## config.mk

```make
export PLATFORM = asap7
export DESIGN_NAME = cpu_control
export DESIGN_NICKNAME = d
export VERILOG_FILES = /design/src/rtl/cpu_control_pkg.sv /design/src/rtl/cpu_control_branch_eval.sv /design/src/rtl/cpu_control.sv
export SDC_FILE = /design/constraint.sdc
export NUM_CORES = 1
export LEC_CHECK = 0
export ABC_AREA = 1
export BUFFER_PORTS_ARGS = -buffer_cell BUFx2_ASAP7_75t_R
export CORE_MARGIN = 1
export CORE_UTILIZATION = 36
export CORNER = TC
export DETAILED_ROUTE_END_ITERATION = 8
export PLACE_DENSITY = 0.59
export SYNTH_ARGS = -nofsm -noshare
export SYNTH_HDL_FRONTEND = slang
export SYNTH_SLANG_ARGS = --single-unit
export TNS_END_PERCENT = 50
```

## constraint.sdc

```tcl
# times in ps, capacitances in fF
create_clock -name clock -period 480 [get_ports clock]
set_input_delay 48 -clock clock [delete_from_list [all_inputs] [get_ports clock]]
set_output_delay 48 -clock clock [all_outputs]
set_load 5 [all_outputs]
```

## src/rtl/cpu_control_pkg.sv

```systemverilog
// cpu_control_pkg
//   Shared definitions for the CPU control FSM and its helpers: opcode and
//   branch-condition encodings, the FSM state enum and the datapath select
//   enums (alu_output_override_t, pc_data_source_t, mem_write_addr_source_t,
//   mem_write_data_source_t). The first member of every select enum is the
//   value driven whenever the control FSM is idle or held in reset.
package cpu_control_pkg;

    // Register the datapath copies into PC when pc_data_source selects irq.
    localparam logic [3:0] IRQ_VECTOR_REG = 4'hC;

    localparam logic [3:0] OP_NOP    = 4'h0;
    localparam logic [3:0] OP_ALU_RR = 4'h1;
    localparam logic [3:0] OP_ALU_RI = 4'h2;
    localparam logic [3:0] OP_LDI    = 4'h3;
    localparam logic [3:0] OP_LOAD   = 4'h4;
    localparam logic [3:0] OP_STORE  = 4'h5;
    localparam logic [3:0] OP_PUSH   = 4'h6;
    localparam logic [3:0] OP_POP    = 4'h7;
    localparam logic [3:0] OP_HALT   = 4'h8;
    localparam logic [3:0] OP_BR     = 4'h9;
    localparam logic [3:0] OP_CALL   = 4'hA;
    localparam logic [3:0] OP_RET    = 4'hB;
    localparam logic [3:0] OP_RTI    = 4'hC;

    localparam logic [3:0] COND_ALWAYS = 4'h0;
    localparam logic [3:0] COND_Z      = 4'h1;
    localparam logic [3:0] COND_NZ     = 4'h2;
    localparam logic [3:0] COND_N      = 4'h3;
    localparam logic [3:0] COND_NN     = 4'h4;

    typedef enum logic [3:0] {
        ST_FETCH,
        ST_EXEC,
        ST_LOAD_W,
        ST_POP_R,
        ST_HALT,
        ST_RET_R,
        ST_RTI_SR,
        ST_RTI_PC,
        ST_IRQ_PC,
        ST_IRQ_SR,
        ST_IRQ_JMP
    } state_t;

    typedef enum logic [0:0] {
        AOO_NONE,
        AOO_IMM8
    } alu_output_override_t;

    typedef enum logic [1:0] {
        PC_SRC_NEXT_PC,
        PC_SRC_REGISTER,
        PC_SRC_MEM,
        PC_SRC_IRQ
    } pc_data_source_t;

    typedef enum logic [0:0] {
        MWA_SP,
        MWA_REGISTER
    } mem_write_addr_source_t;

    typedef enum logic [1:0] {
        MWD_REGISTER,
        MWD_THIS_PC,
        MWD_SR
    } mem_write_data_source_t;

endpackage

```

## src/rtl/cpu_control_branch_eval.sv

```systemverilog
// cpu_control_branch_eval
//   Combinational branch-condition evaluator.
//   Ports:
//     cond   in  4  condition field of the branch instruction
//     z_flag in  1  zero flag
//     n_flag in  1  negative flag
//     taken  out 1  branch is taken
//   Unassigned condition codes are never taken.
module cpu_control_branch_eval
    import cpu_control_pkg::*;
(
    input  logic [3:0] cond,
    input  logic       z_flag,
    input  logic       n_flag,
    output logic       taken
);

    always_comb begin
        taken = 1'b0;
        case (cond)
            COND_ALWAYS: taken = 1'b1;
            COND_Z:      taken = z_flag;
            COND_NZ:     taken = ~z_flag;
            COND_N:      taken = n_flag;
            COND_NN:     taken = ~n_flag;
            default:     taken = 1'b0;
        endcase
    end

endmodule

```

## src/rtl/cpu_control.sv

```systemverilog
// cpu_control
//   Multi-cycle control FSM sequencing the CPU datapath: fetch, execute,
//   load/store, push/pop, call/return and interrupt entry/exit.
//   Ports:
//     clock, reset              system clock, synchronous active-low reset
//     current_instruction[15:0] latched instruction (opcode [15:12], cond [3:0])
//     Z_in, N_in                status flags from datapath
//     irq                       level interrupt request (sampled in FETCH only)
//     mem_rvalid                memory read data valid
//     reg_write .. reset_irq    single-bit datapath strobes
//     alu_output_override, pc_data_source,
//     mem_write_addr_source, mem_write_data_source   datapath selects
//     halted                    CPU stopped
//     in_isr                    interrupt service in progress (masks irq)
//
//   state      | meaning
//   -----------+-----------------------------------------------------------
//   FETCH      | read instruction at PC, advance PC; take pending irq
//   EXEC       | decode/execute latched instruction
//   LOAD_W     | wait for load data, write it to register
//   POP_R      | SP already incremented; read stack into register
//   HALT       | stopped until reset
//   RET_R      | SP already incremented; read return address into PC
//   RTI_SR     | read saved status register, increment SP again
//   RTI_PC     | read saved PC, leave interrupt service
//   IRQ_PC     | push interrupted PC
//   IRQ_SR     | push status register
//   IRQ_JMP    | jump to vector, acknowledge irq
module cpu_control
    import cpu_control_pkg::*;
(
    input  logic                   clock,
    input  logic                   reset,
    input  logic [15:0]            current_instruction,
    input  logic                   Z_in,
    input  logic                   N_in,
    input  logic                   irq,
    input  logic                   mem_rvalid,
    output logic                   reg_write,
    output logic                   mem_to_reg,
    output logic                   mem_read_is_pc,
    output logic                   mem_read_is_sp,
    output logic                   alu_override_imm4,
    output logic                   alu_set_flags,
    output logic                   set_pc,
    output logic                   sr_from_mem,
    output logic                   mem_write,
    output logic                   set_sp,
    output logic                   increase_sp,
    output logic                   reset_irq,
    output alu_output_override_t   alu_output_override,
    output pc_data_source_t        pc_data_source,
    output mem_write_addr_source_t mem_write_addr_source,
    output mem_write_data_source_t mem_write_data_source,
    output logic                   halted,
    output logic                   in_isr
);

    state_t     state;
    state_t     next_state;
    logic       in_isr_q;
    logic [3:0] opcode;
    logic [3:0] cond;
    logic       br_taken;
    logic       unused_instr_bits;

    assign opcode            = current_instruction[15:12];
    assign cond              = current_instruction[3:0];
    assign unused_instr_bits = ^current_instruction[11:4];

    cpu_control_branch_eval u_branch_eval (
        .cond   (cond),
        .z_flag (Z_in),
        .n_flag (N_in),
        .taken  (br_taken)
    );

    // in_isr rises on entry to IRQ_JMP so the jump cycle already reports it,
    // and falls once the saved PC has been read back by RTI.
    always_ff @(posedge clock) begin
        if (!reset) begin
            state    <= ST_FETCH;
            in_isr_q <= 1'b0;
        end else begin
            state <= next_state;
            if (state == ST_IRQ_SR) begin
                in_isr_q <= 1'b1;
            end else if (state == ST_RTI_PC && mem_rvalid) begin
                in_isr_q <= 1'b0;
            end
        end
    end

    assign in_isr = in_isr_q & reset;

    always_comb begin
        next_state            = state;
        reg_write             = 1'b0;
        mem_to_reg            = 1'b0;
        mem_read_is_pc        = 1'b0;
        mem_read_is_sp        = 1'b0;
        alu_override_imm4     = 1'b0;
        alu_set_flags         = 1'b0;
        set_pc                = 1'b0;
        sr_from_mem           = 1'b0;
        mem_write             = 1'b0;
        set_sp                = 1'b0;
        increase_sp           = 1'b0;
        reset_irq             = 1'b0;
        alu_output_override   = AOO_NONE;
        pc_data_source        = PC_SRC_NEXT_PC;
        mem_write_addr_source = MWA_SP;
        mem_write_data_source = MWD_REGISTER;
        halted                = 1'b0;

        // While reset is held every output keeps its default.
        if (reset) begin
            case (state)
                ST_FETCH: begin
                    if (irq && !in_isr_q) begin
                        next_state = ST_IRQ_PC;
                    end else begin
                        mem_read_is_pc = 1'b1;
                        if (mem_rvalid) begin
                            set_pc         = 1'b1;
                            pc_data_source = PC_SRC_NEXT_PC;
                            next_state     = ST_EXEC;
                        end
                    end
                end

                ST_EXEC: begin
                    next_state = ST_FETCH;
                    case (opcode)
                        OP_ALU_RR: begin
                            reg_write     = 1'b1;
                            alu_set_flags = 1'b1;
                        end
                        OP_ALU_RI: begin
                            reg_write         = 1'b1;
                            alu_set_flags     = 1'b1;
                            alu_override_imm4 = 1'b1;
                        end
                        OP_LDI: begin
                            reg_write           = 1'b1;
                            alu_output_override = AOO_IMM8;
                        end
                        OP_LOAD: begin
                            next_state = ST_LOAD_W;
                        end
                        OP_STORE: begin
                            mem_write             = 1'b1;
                            mem_write_addr_source = MWA_REGISTER;
                            mem_write_data_source = MWD_REGISTER;
                        end
                        OP_PUSH: begin
                            mem_write             = 1'b1;
                            mem_write_addr_source = MWA_SP;
                            mem_write_data_source = MWD_REGISTER;
                            set_sp                = 1'b1;
                        end
                        OP_POP: begin
                            set_sp      = 1'b1;
                            increase_sp = 1'b1;
                            next_state  = ST_POP_R;
                        end
                        OP_HALT: begin
                            next_state = ST_HALT;
                        end
                        OP_BR: begin
                            if (br_taken) begin
                                set_pc         = 1'b1;
                                pc_data_source = PC_SRC_REGISTER;
                            end
                        end
                        OP_CALL: begin
                            mem_write             = 1'b1;
                            mem_write_addr_source = MWA_SP;
                            mem_write_data_source = MWD_THIS_PC;
                            set_sp                = 1'b1;
                            set_pc                = 1'b1;
                            pc_data_source        = PC_SRC_REGISTER;
                        end
                        OP_RET: begin
                            set_sp      = 1'b1;
                            increase_sp = 1'b1;
                            next_state  = ST_RET_R;
                        end
                        OP_RTI: begin
                            set_sp      = 1'b1;
                            increase_sp = 1'b1;
                            next_state  = ST_RTI_SR;
                        end
                        default: begin
                            next_state = ST_FETCH;
                        end
                    endcase
                end

                ST_LOAD_W: begin
                    if (mem_rvalid) begin
                        mem_to_reg = 1'b1;
                        reg_write  = 1'b1;
                        next_state = ST_FETCH;
                    end
                end

                ST_POP_R: begin
                    mem_read_is_sp = 1'b1;
                    if (mem_rvalid) begin
                        mem_to_reg = 1'b1;
                        reg_write  = 1'b1;
                        next_state = ST_FETCH;
                    end
                end

                ST_HALT: begin
                    halted = 1'b1;
                end

                ST_RET_R: begin
                    mem_read_is_sp = 1'b1;
                    if (mem_rvalid) begin
                        set_pc         = 1'b1;
                        pc_data_source = PC_SRC_MEM;
                        next_state     = ST_FETCH;
                    end
                end

                ST_RTI_SR: begin
                    mem_read_is_sp = 1'b1;
                    if (mem_rvalid) begin
                        sr_from_mem = 1'b1;
                        set_sp      = 1'b1;
                        increase_sp = 1'b1;
                        next_state  = ST_RTI_PC;
                    end
                end

                ST_RTI_PC: begin
                    mem_read_is_sp = 1'b1;
                    if (mem_rvalid) begin
                        set_pc         = 1'b1;
                        pc_data_source = PC_SRC_MEM;
                        next_state     = ST_FETCH;
                    end
                end

                ST_IRQ_PC: begin
                    mem_write             = 1'b1;
                    mem_write_addr_source = MWA_SP;
                    mem_write_data_source = MWD_THIS_PC;
                    set_sp                = 1'b1;
                    next_state            = ST_IRQ_SR;
                end

                ST_IRQ_SR: begin
                    mem_write             = 1'b1;
                    mem_write_addr_source = MWA_SP;
                    mem_write_data_source = MWD_SR;
                    set_sp                = 1'b1;
                    next_state            = ST_IRQ_JMP;
                end

                ST_IRQ_JMP: begin
                    set_pc         = 1'b1;
                    pc_data_source = PC_SRC_IRQ;
                    reset_irq      = 1'b1;
                    next_state     = ST_FETCH;
                end

                default: begin
                    next_state = ST_FETCH;
                end
            endcase
        end
    end

endmodule

```

Yosys cells after proc, flatten, opt, wreduce, memory -nomap -nowiden:

Cells that the tools add are included.

* output and inout port bits: 20
* latch bits: 0
* ROM bits: 0
* register bits after elaboration: 5
* RAM bits: 0
* logic and storage cells: 112
* memories kept: 0

* divide/modulo/power cells: 0
* multipliers: 0
* bitwise gates (word level): 4
* multiplexer cells: 60
* $lt $le $gt $ge: 0
* equal/unequal tests: 29
* shifts and indexed selects: 0
* reductions and logical operators: 17
* $add $sub $neg: 0

Operator list (count)
* $mux 1: 41
* $eq 4x3->1 const B: 9
* $eq 4x4->1 const B: 8
* $pmux 4 s7: 1
* $eq 4x2->1 const B: 6
* $mux 4: 4
* $pmux 3 s5: 1
* $eq 4x1->1 const B: 3
* $pmux 2 s3: 2
* $pmux 1 s2: 5
* $reduce_or 3->1: 3
* $logic_not 4->1: 2
* $reduce_or 2->1: 4
* $reduce_or 4->1: 2
* $mux 2: 3
* $pmux 1 s5: 1
* $reduce_or 5->1: 1
* $pmux 1 s4: 1
* $reduce_and 4->1: 1
* $ne 3x3->1 const B: 1
* $not 1->1: 3
* $pmux 1 s3: 1
* $logic_and 1x1->1: 2
* $ne 2x1->1 const B: 1
* other kinds (4): 4

Longest topological paths before layout:

Gate-level depths: netlist (run 1).

* word-level depth: 6
* depth in mapped cells: 8
* mapped depth without buffers: 8

Cells and area by module:

From an unflattened synthesis (run 1), not the netlist that was laid out.

* cell total of the unflattened synthesis: 121
* area total of the unflattened synthesis: 12.655 sq um

By module, submodules not included
* cpu_control: cells each 110, sequential area each 1.458 sq um, instances 1, area each 11.722 sq um
* cpu_control_branch_eval: cells each 11, sequential area each 0.000 sq um, instances 1, area each 0.933 sq um

Least setup slack after synthesis (run 1):

OpenSTA, ideal clock, no wires.

* kind: flip-flop to output port
* from: reg state[0]
* to: out mem_write
* slack: 207.6 ps
* cell stages (with the launch flop): 8
* data required time: 432.0 ps
* arrival: 224.4 ps
* cell sequence: DFFHQNx1 INVx4 NAND2x2 NOR2x2 NAND2x2 INVx3 AND2x4 AO21x2

* word-level cells in the longest chain between the ends: 4
* elaborated cells between the ends (all ways): 6
* classes of those cells: 3 x eq/ne; 2 x mux; 1 x reduce/logical

RTL lines
* start, declared: line cpu_control.sv:59 `state_t state;`
* start signal, assigned: line cpu_control.sv:85 `state <= next_state;`
* $eq 4x4->1: line cpu_control.sv:118 `case (state)`
* $reduce_or 2->1 (no line)
* $pmux 1 s2 (*): line cpu_control.sv:118
* $mux 1 (*): line cpu_control.sv:117 `if (reset) begin`
* end, declared: line cpu_control.sv:47 `output logic mem_write,`

Every way passes the cells marked *; elsewhere a longest branch is shown, timed or not.

Worst setup path after layout (run 1):

* from: reg state[1]
* to: out mem_write

Same word-level chain as after synthesis.

==> summary.txt, run 1 <==
Status
  • Status: finished clean

Floorplanning
  • Core area: 33.7 sq um
  • # rows: 21
  • DIE AREA: 63.6 sq um
  • Initial Utilization: 38.1%
  • Num ports: 42
  • Die Height: 7.97 um
  • Die Width: 7.97 um

Logic synthesis
  • Synthesis-stage register bit count: 5
  • Mapped Area: 12.8 sq um
  • Post-synth top area share: 12.3%
  • Synth Instances: 126
  • Synth unique cells: 25
  • Dominant synthesized flop cell: DFFHQNx1
  • Warnings from Yosys: 1
  • FFs w/ async S/R, synth: 0%
  • Most instantiated cells after synthesis: INVx1, NOR2x1, NAND2x1
  • Most area-hungry cell type in the Yosys netlist: NOR2x1
  • Synthesized area per cell: 0.102 sq um
  • Register area share after synthesis: 11.4%
  • Post-Syn Nets: 148
  • Largest cells by area after synthesis: NOR2x1, NAND2x1, DFFHQNx1
  • Most common cell in the netlist: INVx1

Route
  • Vias per inst: 5.52
  • Wire per inst: 1.39 um
  • Antenna-violating nets left: 0
  • Drt drc: 0
  • Vias post-DR: 1,121
  • Routed Wire Length: 282 um
  • Initial DRT Pass Iterations: 2
  • 1st-iter DRT viols: 11

Timing
  • Final Hold Viols: 0
  • Final min period: 346 ps
  • Max Freq: 2890 MHz
  • Worst slew pin tran: 98.1 ps
  • Setup TNS: 0 ps
  • Tcrit/Tclk final: 72.1%
  • WHS: 55.1 ps
  • Final setup fails: 0
  • Post-Route Skew: 1.60 ps
  • Pins over their slew limit: 0
  • Worst slew margin: 69.4%
  • RSZ-0062 raised after global routing: false

Final layout
  • N_diodes: 0
  • Layout cell share with drive strength beyond 1: 39.1%
  • Final net count: 184
  • Non-Filler Instances: 203
  • Syn-to-layout area delta: 27.9%
  • Fill count: 221

Placement
  • Port bufs: 33
  • Placed Cells: 199
  • GPL Wtd Cong: 0.491
  • Hpwl dp: 249 um

Pwr
  • Comb power frac: 58.2%
  • Worst IR Drop VDD: 0.820 mV
  • Final Power: 0.0767 mW
  • Clock share of power: 17.7%
  • Internal power: 0.0398 mW
  • PwrDens: 4670 nW/um^2
  • Sequential share of power: 24.2%
  • Lkg Pwr: 14.7 nW
  • Sw Share: 48.1%
  • Switching component of the power: 0.0369 mW

Clock tree
  • Postcts setup bufs: 0
  • Post-CTS sizing: 0
  • H-tree depth: 1
  • Clock sink total: 5
  • TritonCTS buffer count: 3
  • Root Buffer: BUFx2
  • CTS max path bufs: 2
  • Clock slew at reported path FFs: 13 ps
  • CTS tree: done
  • Hold Buf Count CTS: 0
  • Clock latency on the worst-skew pair: 36 ps

Worst setup path
  • Max FO, Critical Path: 9
  • Crit end category: primary output
  • Required @ worst endpoint: 432 ps
  • WS Path Type: reg2out
  • Reg2Reg Setup Slack: 239 ps
  • Critical path startpoint category: register
  • Worst Path Arrival: 298 ps

Global route
  • Number of global-route vias before repair: 1,204
  • Global Route Usage Sum: 6.12%
  • Remaining Overflow, GRT: 0
  • Pin count of the biggest net entering global routing: 12
  • Global-route wire length before repair: 492 um

Flow run
  • Max Cap Viol: 0

Min path
  • Worst hold path class: in2reg
==> cells in the final DEF (no fill, tap or decap) <==
cell type and count:
BUFx2 37, OAI22x1 2, NOR2x1 18, DFFHQNx1 5, INVx4 1, NAND2x1 17
OR3x1 1, INVx2 2, AOI22x1 1, OR4x1 1, AND5x1 1, AO21x2 1
OAI21x1 4, AND2x4 2, NAND3x1 2, NOR2x2 2, OA21x2 4, INVx1 19
AO21x1 6, NAND2x2 7, AND3x1 9, AOI21x1 12, AND2x2 6, INVx3 1
==> per-stage QoR <==
| step | utilization [%] | setup slack, ps | instance area [sq um] |
|---|---|---|---|
| 6_report | 48.8 | 134 | 16.4 |
| 5_1_grt | 48.8 | 123 | 16.4 |
| 4_1_cts | 48.8 | 133 | 16.4 |
| 3_5_place_dp | 47.9 | 174 | 16.1 |
| 3_3_place_gp | 47.9 | 174 | 16.1 |
| 2_1_floorplan | - | 208 | 12.8 |
==> registers in the layout (all words and copies together), names as in the netlist <==
signal	flops
state	4
in_isr_q	1
==> metal layers <==
layer	vias up	part of all wire (%)	track usage [%]	wire, um
M3	61	48	12.7	136
M1	472	-	-	-
M5	0	4.3	2.80	12
M6	0	0	0	0
M7	-	0	0	0
M4	17	9.9	2.39	28
M2	571	37	12.0	103
==> final cells by class <==
cell class / count / area, sq um / area share, %
tap: 42 / 1.22 / 7.45
timing repair buffer: 33 / 2.41 / 14.6
sequential: 5 / 1.46 / 8.87
inverter: 23 / 1.11 / 6.74
multi-input combinational: 96 / 9.94 / 60.5
clock buffer: 4 / 0.292 / 1.77
==> power groups by stage <==
| stage | registers (mW) | logic (mW) | clock network [mW] |
|---|---|---|---|
| after floorplan | 0.0181 | 0.0380 | 0 |
| after global placement | 0.0189 | 0.0446 | 0 |
| after detailed placement | 0.0189 | 0.0448 | 0 |
| after CTS | 0.0186 | 0.0449 | 0.0136 |
| after global routing | 0.0187 | 0.0467 | 0.0140 |
| final | 0.0186 | 0.0446 | 0.0135 |
==> worst max-delay path: stages (launching register included) <==
cell and delay [ps]:
DFFHQNx1 87, NAND2x2 35, NOR2x2 32, NAND2x2 20
INVx3 12, AND2x4 21, AO21x2 24, BUFx2 27
==> worst paths after layout <==
kind,startpoint,end,cells past startpoint
min,irq,state[3],3
max,state[1],mem_write,7
max reg2reg,state[1],state[1],7
min reg2reg,in_isr_q,in_isr_q,2
==> cell families after synthesis <==
| group | count (synthesis) | synth area share, % |
|---|---|---|
| simple gates | 66 | 51.4 |
| compound gates | 30 | 26.0 |
| buf+inv | 25 | 11.2 |
| flops | 5 | 11.4 |
Note: power is estimated with default switching activity, not from simulation.
==> run 2: changes to the inputs <==
--- a/config.mk
+++ b/config.mk
@@ -5,13 +5,13 @@
 export SDC_FILE = /design/constraint.sdc
 export NUM_CORES = 1
 export LEC_CHECK = 0
-export ABC_AREA = 1
+export ABC_AREA = 0
 export BUFFER_PORTS_ARGS = -buffer_cell BUFx2_ASAP7_75t_R
 export CORE_MARGIN = 1
 export CORE_UTILIZATION = 36
 export CORNER = TC
 export DETAILED_ROUTE_END_ITERATION = 8
-export PLACE_DENSITY = 0.59
+export PLACE_DENSITY = 0.64
 export SYNTH_ARGS = -nofsm -noshare
 export SYNTH_HDL_FRONTEND = slang
 export SYNTH_SLANG_ARGS = --single-unit
==> constraint.sdc (replaced) <==
# times in ps, capacitances in fF
create_clock -name clock -period 290 [get_ports clock]
set_input_delay 29 -clock clock [delete_from_list [all_inputs] [get_ports clock]]
set_output_delay 29 -clock clock [all_outputs]
set_load 5 [all_outputs]
==> summary.txt, run 2 <==
Logic synthesis
  • Most instantiated cells after synthesis: AND3x1, AND2x2, AO21x1
  • Most area-hungry cell type in the Yosys netlist: AND3x1
  • Register area share after synthesis: 13.5% (+2.1 points)
  • FFs w/ async S/R, synth: 0% (unchanged)
  • Synth unique cells: 28 (+12%)
  • Most common cell in the netlist: AND3x1
  • Synthesis-stage register bit count: 5 (unchanged)
  • Post-Syn Nets: 128 (-14%)
  • Post-synth top area share: 16.2% (+3.9 points)
  • Mapped Area: 10.8 sq um (-16%)
  • Dominant synthesized flop cell: DFFHQNx1
  • Synthesized area per cell: 0.102 sq um (about the same)
  • Largest cells by area after synthesis: AND3x1, DFFHQNx1, AND2x2
  • Synth Instances: 106 (-16%)
  • Warnings from Yosys: 1 (unchanged)

Clock tree
  • Hold Buf Count CTS: 0 (unchanged)
  • CTS max path bufs: 2 (unchanged)
  • Clock sink total: 5 (unchanged)
  • CTS tree: done
  • H-tree depth: 1 (unchanged)
  • Clock latency on the worst-skew pair: 35 ps (about the same)
  • Root Buffer: BUFx2
  • Clock slew at reported path FFs: 12 ps (about the same)
  • TritonCTS buffer count: 3 (unchanged)

Timing
  • Worst slew margin: 86.3% (+17 points)
  • Max Freq: 3400 MHz
  • RSZ-0062 raised after global routing: true
  • WHS: 33.3 ps (-21.8 ps)
  • Post-Route Skew: 1.34 ps (-0.262 ps)
  • Final setup fails: 3 (+3)
  • Pins over their slew limit: 0 (unchanged)
  • Worst slew pin tran: 43.8 ps (-54.2 ps)
  • Final min period: 294 ps
  • Final Hold Viols: 0 (unchanged)
  • Tcrit/Tclk final: 101%
  • Fin worst setup slack: -4.26 ps (-138 ps)

Final layout
  • Commonest non-fill, non-tap cell in the layout: BUFx2
  • Syn-to-layout area delta: 40.5%
  • Max FFs per register: 4 (unchanged)
  • Biggest regs: state: 4 flops, in_isr_q: 1 flops
  • Final net count: 169 (-8.2%)
  • Layout cell share with drive strength beyond 1: 55.5% (+16 points)
  • Final Core Density: 54.8% (+6.0 points)
  • N_diodes: 0 (unchanged)
  • Cell area after layout: 15.2 sq um (-7.6%)
  • Most frequent cells in the layout: BUFx2, AND3x1, BUFx3, AO21x1
  • Biggest register: state

Worst setup path
  • WS Path Type: reg2out
  • Max FO, Critical Path: 7 (-2)
  • Worst Path Arrival: 265 ps (-33 ps)
  • Required @ worst endpoint: 261 ps (-171 ps)
  • Critical path startpoint category: register
  • Crit end category: primary output

Route
  • Wire per inst: 1.51 um (+8.4%)
  • Drt drc: 0 (unchanged)
  • Routed Wire Length: 277 um (-1.8%)
  • Antenna-violating nets left: 0 (unchanged)
  • Vias per inst: 5.96 (+7.9%)
  • Initial DRT Pass Iterations: 4 (+2)
  • Vias post-DR: 1,096 (-2.2%)
  • 1st-iter DRT viols: 11 (unchanged)

Floorplanning
  • DIE AREA: 55.9 sq um (-12%)
  • # rows: 19 (-9.5%)
  • Die Width: 7.48 um (-6.2%)
  • Initial Utilization: 39.0% (+0.86 points)
  • Core area: 27.7 sq um (-18%)
  • Die Height: 7.48 um (-6.2%)
  • Num ports: 42 (unchanged)

Placement
  • Hpwl dp: 219 um (-12%)
  • Placed Area: 14.1 sq um (-13%)
  • Dpl ws: 19.5 ps (-154 ps)
  • GPL Wtd Cong: 0.525 (+6.8%)
  • Port bufs: 33 (unchanged)

Min path
  • Worst hold path class: in2reg

Pwr
  • PwrDens: 10,700 nW/um^2 (+130%)
  • Worst IR Drop VDD: 5.53 mV (+570%)
  • Lkg Pwr: 16.3 nW (+11%)
  • Final Power: 0.162 mW (+110%)

Flow run
  • Max Cap Viol: 0 (unchanged)

Global route
  • Pin count of the biggest net entering global routing: 18 (+6)
  • Global Route Usage Sum: 5.98% (-0.14 points)
  • Number of global-route vias before repair: 1,115 (-7.4%)
  • Global-route wire length before repair: 463 um (-5.9%)
  • Remaining Overflow, GRT: 0 (unchanged)

Status
  • Status: finished with violations
  • Failing checks: negative setup slack
==> run 2: path summary, 6_finish.rpt <==
kind | start | end | slack (ps) | depth (start not counted)
setup / recovery | state[3] | set_pc | -4 | 6
hold / removal | irq | state[3] | 33 | 3
setup reg to reg | state[0] | state[2] | 49 | 6
hold reg to reg | in_isr_q | in_isr_q | 84 | 2
==> run 2: cell type report <==
| cell class | instances | area [sq um] |
|---|---|---|
| Timing Repair Buffer | 42 | 3.46 |
| Clock buffer | 4 | 0.292 |
| Tap cell | 38 | 1.11 |
| Inverter | 12 | 0.569 |
| Sequential cell | 5 | 1.49 |
| Fill cell | 164 | 12.5 |
| Multi-Input combinational cell | 83 | 8.27 |
==> run 2: report_power, final <==
group / switching [mW] / internal, mW
combinational: 0.0498 / 0.0538
sequential: 0.00740 / 0.0291
clock: 0.00838 / 0.0138
total: 0.0655 / 0.0967
==> run 2: through the flow <==
stage | setup TNS [ps] | std cells
after detailed placement | 0 | 176
after CTS | -7.90 | 184
final | -9.40 | 184
after floorplan | 0 | 106
after global routing | -28.9 | 184
after global placement | 0 | 176
==> run 2: cells by family after synthesis <==
family	share of synthesized area [%]
adders and majority gates	1.35
buffers and inverters	11.5
and+or+nand+nor	48.0
xor gates and xnor gates	1.48
AOI/OAI and AO/OA	24.2
DFF	13.5
==> run 2: per-layer routing <==
metal / routed length (um) / up-vias / GRT usage, % / part of all wire (%)
M7: 0 / - / 0 / 0
M6: 0 / 0 / 0 / 0
M5: 11 / 0 / 1.92 / 4.0
M4: 29 / 16 / 3.04 / 10
M3: 133 / 65 / 11.5 / 48
M2: 103 / 559 / 12.7 / 37
M1: - / 456 / - / -
==> run 2: critical path, stage by stage, from the launching register on <==
cell	delay (ps)
DFFHQNx2	73
AND2x4	29
AND3x2	21
AND3x1	20
OA211x2	37
AO21x2	27
BUFx6f	20
==> run 2: what timing repair did <==
| action | CTS | global route |
|---|---|---|
| gates resized for setup | 15 | 5 |
| endpoints found under the setup margin | 10 | 9 |
| hold endpoints to repair | 0 | 0 |
| pin swaps | 2 | 1 |
| setup buffers | 4 | 0 |
| gates cloned | 0 | 0 |
==> run 3: changes to the inputs <==
--- a/config.mk
+++ b/config.mk
@@ -10,7 +10,9 @@
 export CORE_MARGIN = 1
 export CORE_UTILIZATION = 36
 export CORNER = TC
+export CTS_BUF_LIST = BUFx8_ASAP7_75t_R
 export DETAILED_ROUTE_END_ITERATION = 8
+export GPL_TIMING_DRIVEN = 0
 export PLACE_DENSITY = 0.64
 export SYNTH_ARGS = -nofsm -noshare
 export SYNTH_HDL_FRONTEND = slang
==> summary.txt, run 3 (synthesis gave the netlist of run 2 again) <==
Status
  • Status: finished with violations
  • Failing checks: negative setup slack

Final layout
  • Final Core Density: 57.7% (+2.9 points)
  • Commonest non-fill, non-tap cell in the layout: BUFx2
  • Max FFs per register: 4 (unchanged)
  • Most frequent cells in the layout: BUFx2, AND3x1, AO21x1, AND2x2, INVx1
  • Syn-to-layout area delta: 48.0%
  • Biggest register: state
  • Area of the multi-input gates: 8.41 sq um (+1.8%)
  • N_diodes: 0 (unchanged)
  • Final net count: 169 (unchanged)
  • Cell area after layout: 16.0 sq um (+5.4%)
  • Register area: 1.47 sq um (-0.98%)
  • Biggest regs: state: 4 flops, in_isr_q: 1 flops
  • Fill count: 172 (+4.9%)
  • Layout cell share with drive strength beyond 1: 54.8% (-0.68 points)

Clock tree
  • Clock latency on the worst-skew pair: 41 ps (+6 ps)
  • Hold Buf Count CTS: 0 (unchanged)
  • Root Buffer: BUFx8
  • Clock slew at reported path FFs: 9 ps (-3 ps)
  • Clock sink total: 5 (unchanged)
  • CTS max path bufs: 2 (unchanged)
  • H-tree depth: 1 (unchanged)
  • TritonCTS buffer count: 3 (unchanged)
  • CTS tree: done

Min path
  • Worst hold path class: in2reg

Global route
  • Global-route wire length before repair: 470 um (+1.5%)
  • Remaining Overflow, GRT: 0 (unchanged)
  • Number of global-route vias before repair: 1,105 (-0.90%)
  • Pin count of the biggest net entering global routing: 11 (-7)
  • Global Route Usage Sum: 6.26% (+0.28 points)

Route
  • WL M3: 145 um (+9.0%)
  • Initial DRT Pass Iterations: 2 (-2)
  • Routed Wire Length: 291 um (+5.1%)
  • Vias post-DR: 1,133 (+3.4%)
  • Drt drc: 0 (unchanged)
  • Vias per inst: 6.16 (+3.4%)
  • M4 WL: 31 um (+6.9%)
  • M2 Wirelength: 103 um (unchanged)
  • 1st-iter DRT viols: 29 (+18)
  • Antenna-violating nets left: 0 (unchanged)
  • Wire per inst: 1.58 um (+5.1%)

Worst setup path
  • Slowest cell on crit path: DFFHQNx2
  • Crit end category: primary output
  • Worst Path Arrival: 268 ps (+3 ps)
  • Worst path max stage delay: 62 ps (-12 ps)
  • WS Path Type: reg2out
  • Required @ worst endpoint: 261 ps (about the same)
  • Max FO, Critical Path: 4 (-3)
  • Worst-path cell chain: BUFx3 -> AND3x1 -> AND3x4 -> AND3x2 -> OA21x2 -> BUFx4f
  • Critical path startpoint category: register

Timing
  • Worst slew margin: 86.9% (+0.60 points)
  • RSZ-0062 raised after global routing: true
  • WHS: 28.1 ps (-5.20 ps)
  • Final min period: 297 ps (+2.89 ps)
  • Pins over their slew limit: 0 (unchanged)
  • Final setup fails: 6 (+3)
  • Final Hold Viols: 0 (unchanged)
  • Tcrit/Tclk final: 102% (+1.0 points)
  • Fin worst setup slack: -7.15 ps (-2.89 ps)
  • Max Freq: 3370 MHz (-0.97%)
  • Worst slew pin tran: 41.9 ps (-1.90 ps)
  • Post-Route Skew: 0.558 ps (-0.778 ps)

Pwr
  • Lkg Pwr: 17.9 nW (+9.3%)
  • Final Power: 0.194 mW (+20%)
  • PwrDens: 12,100 nW/um^2 (+14%)
  • Worst IR Drop VDD: 7.35 mV (+33%)

Flow run
  • Max Cap Viol: 0 (unchanged)

Floorplanning
  • DIE AREA: 55.9 sq um (unchanged)
  • # rows: 19 (unchanged)
  • Num ports: 42 (unchanged)
  • Die Height: 7.48 um (unchanged)
  • Initial Utilization: 39.0% (unchanged)
  • Core area: 27.7 sq um (unchanged)
  • Die Width: 7.48 um (unchanged)

Placement
  • Hpwl dp: 222 um (+1.3%)
  • Port bufs: 31 (-6.1%)
  • Placed Area: 14.2 sq um (+0.62%)
  • GPL Wtd Cong: 0.523 (-0.36%)
-- run 3: cell count changes in the layout (fill, tap and decap cells not counted), moves of 2 or more --
cell,delta
BUFx4f,+4
AND3x4,+2
BUFx3,-5
BUFx2,-7
AND3x2,-2
BUFx6f,+4
BUFx8,+3
-- run 3: timing repair --
item,in CTS,in global routing
resized for setup,22,8
setup buffers,5,0
hold endpoints to repair,0,0
endpoints found under the setup margin,10,10
pin swaps,5,2
-- run 3: routing by layer --
layer,vias to the layer above,share of wire (%),GRT usage [%]
M2,584,35,12.6
M1,456,-,-
M7,-,0,0
M3,75,50,12.6
M4,18,11,3.04
M5,0,3.8,2.29
M6,0,0,0
-- run 3: final cells by class --
| type | count | share of cell area, % |
|---|---|---|
| Multi-Input combinational cell | 83 | 52.6 |
| Timing Repair Buffer | 36 | 19.8 |
| Buffer | 6 | 4.28 |
| Clock inverter | 1 | 0.273 |
| Inverter | 12 | 3.65 |
| Sequential cell | 5 | 9.21 |
| Clock buffer | 3 | 3.28 |
| Tap cell | 38 | 6.93 |
-- run 3: worst paths after layout --
path | from | end | slack (ps) | cells past startpoint
max reg2reg | state[2] | state[2] | 68 | 6
min | irq | state[3] | 28 | 3
max | state[3] | alu_set_flags | -7 | 6
min reg2reg | in_isr_q | state[3] | 84 | 2
-- run 3: per-stage QoR --
step,setup slack [ps],std cells,TNS (ps)
after floorplan,42.9,106,0
after global placement,17.9,175,0
after detailed placement,18.3,175,0
after CTS,-9.74,184,-52.7
after global routing,-12.3,184,-71.5
final,-7.15,184,-33.3
-- run 3: power by group --
part | internal [mW] | leakage [nW] | switching (mW)
clock | 0.0354 | 0.742 | 0.00988
sequential | 0.0288 | 1.17 | 0.00345
combinational | 0.0604 | 15.9 | 0.0564
total | 0.125 | 17.9 | 0.0697
-- run 3: worst max-delay path, delay by kind of cell, from the launching register on --
family          cells  cell delay (ps)
compound gates      1               25
simple gates        3               94
flops               1               62
buf+inv             2               45
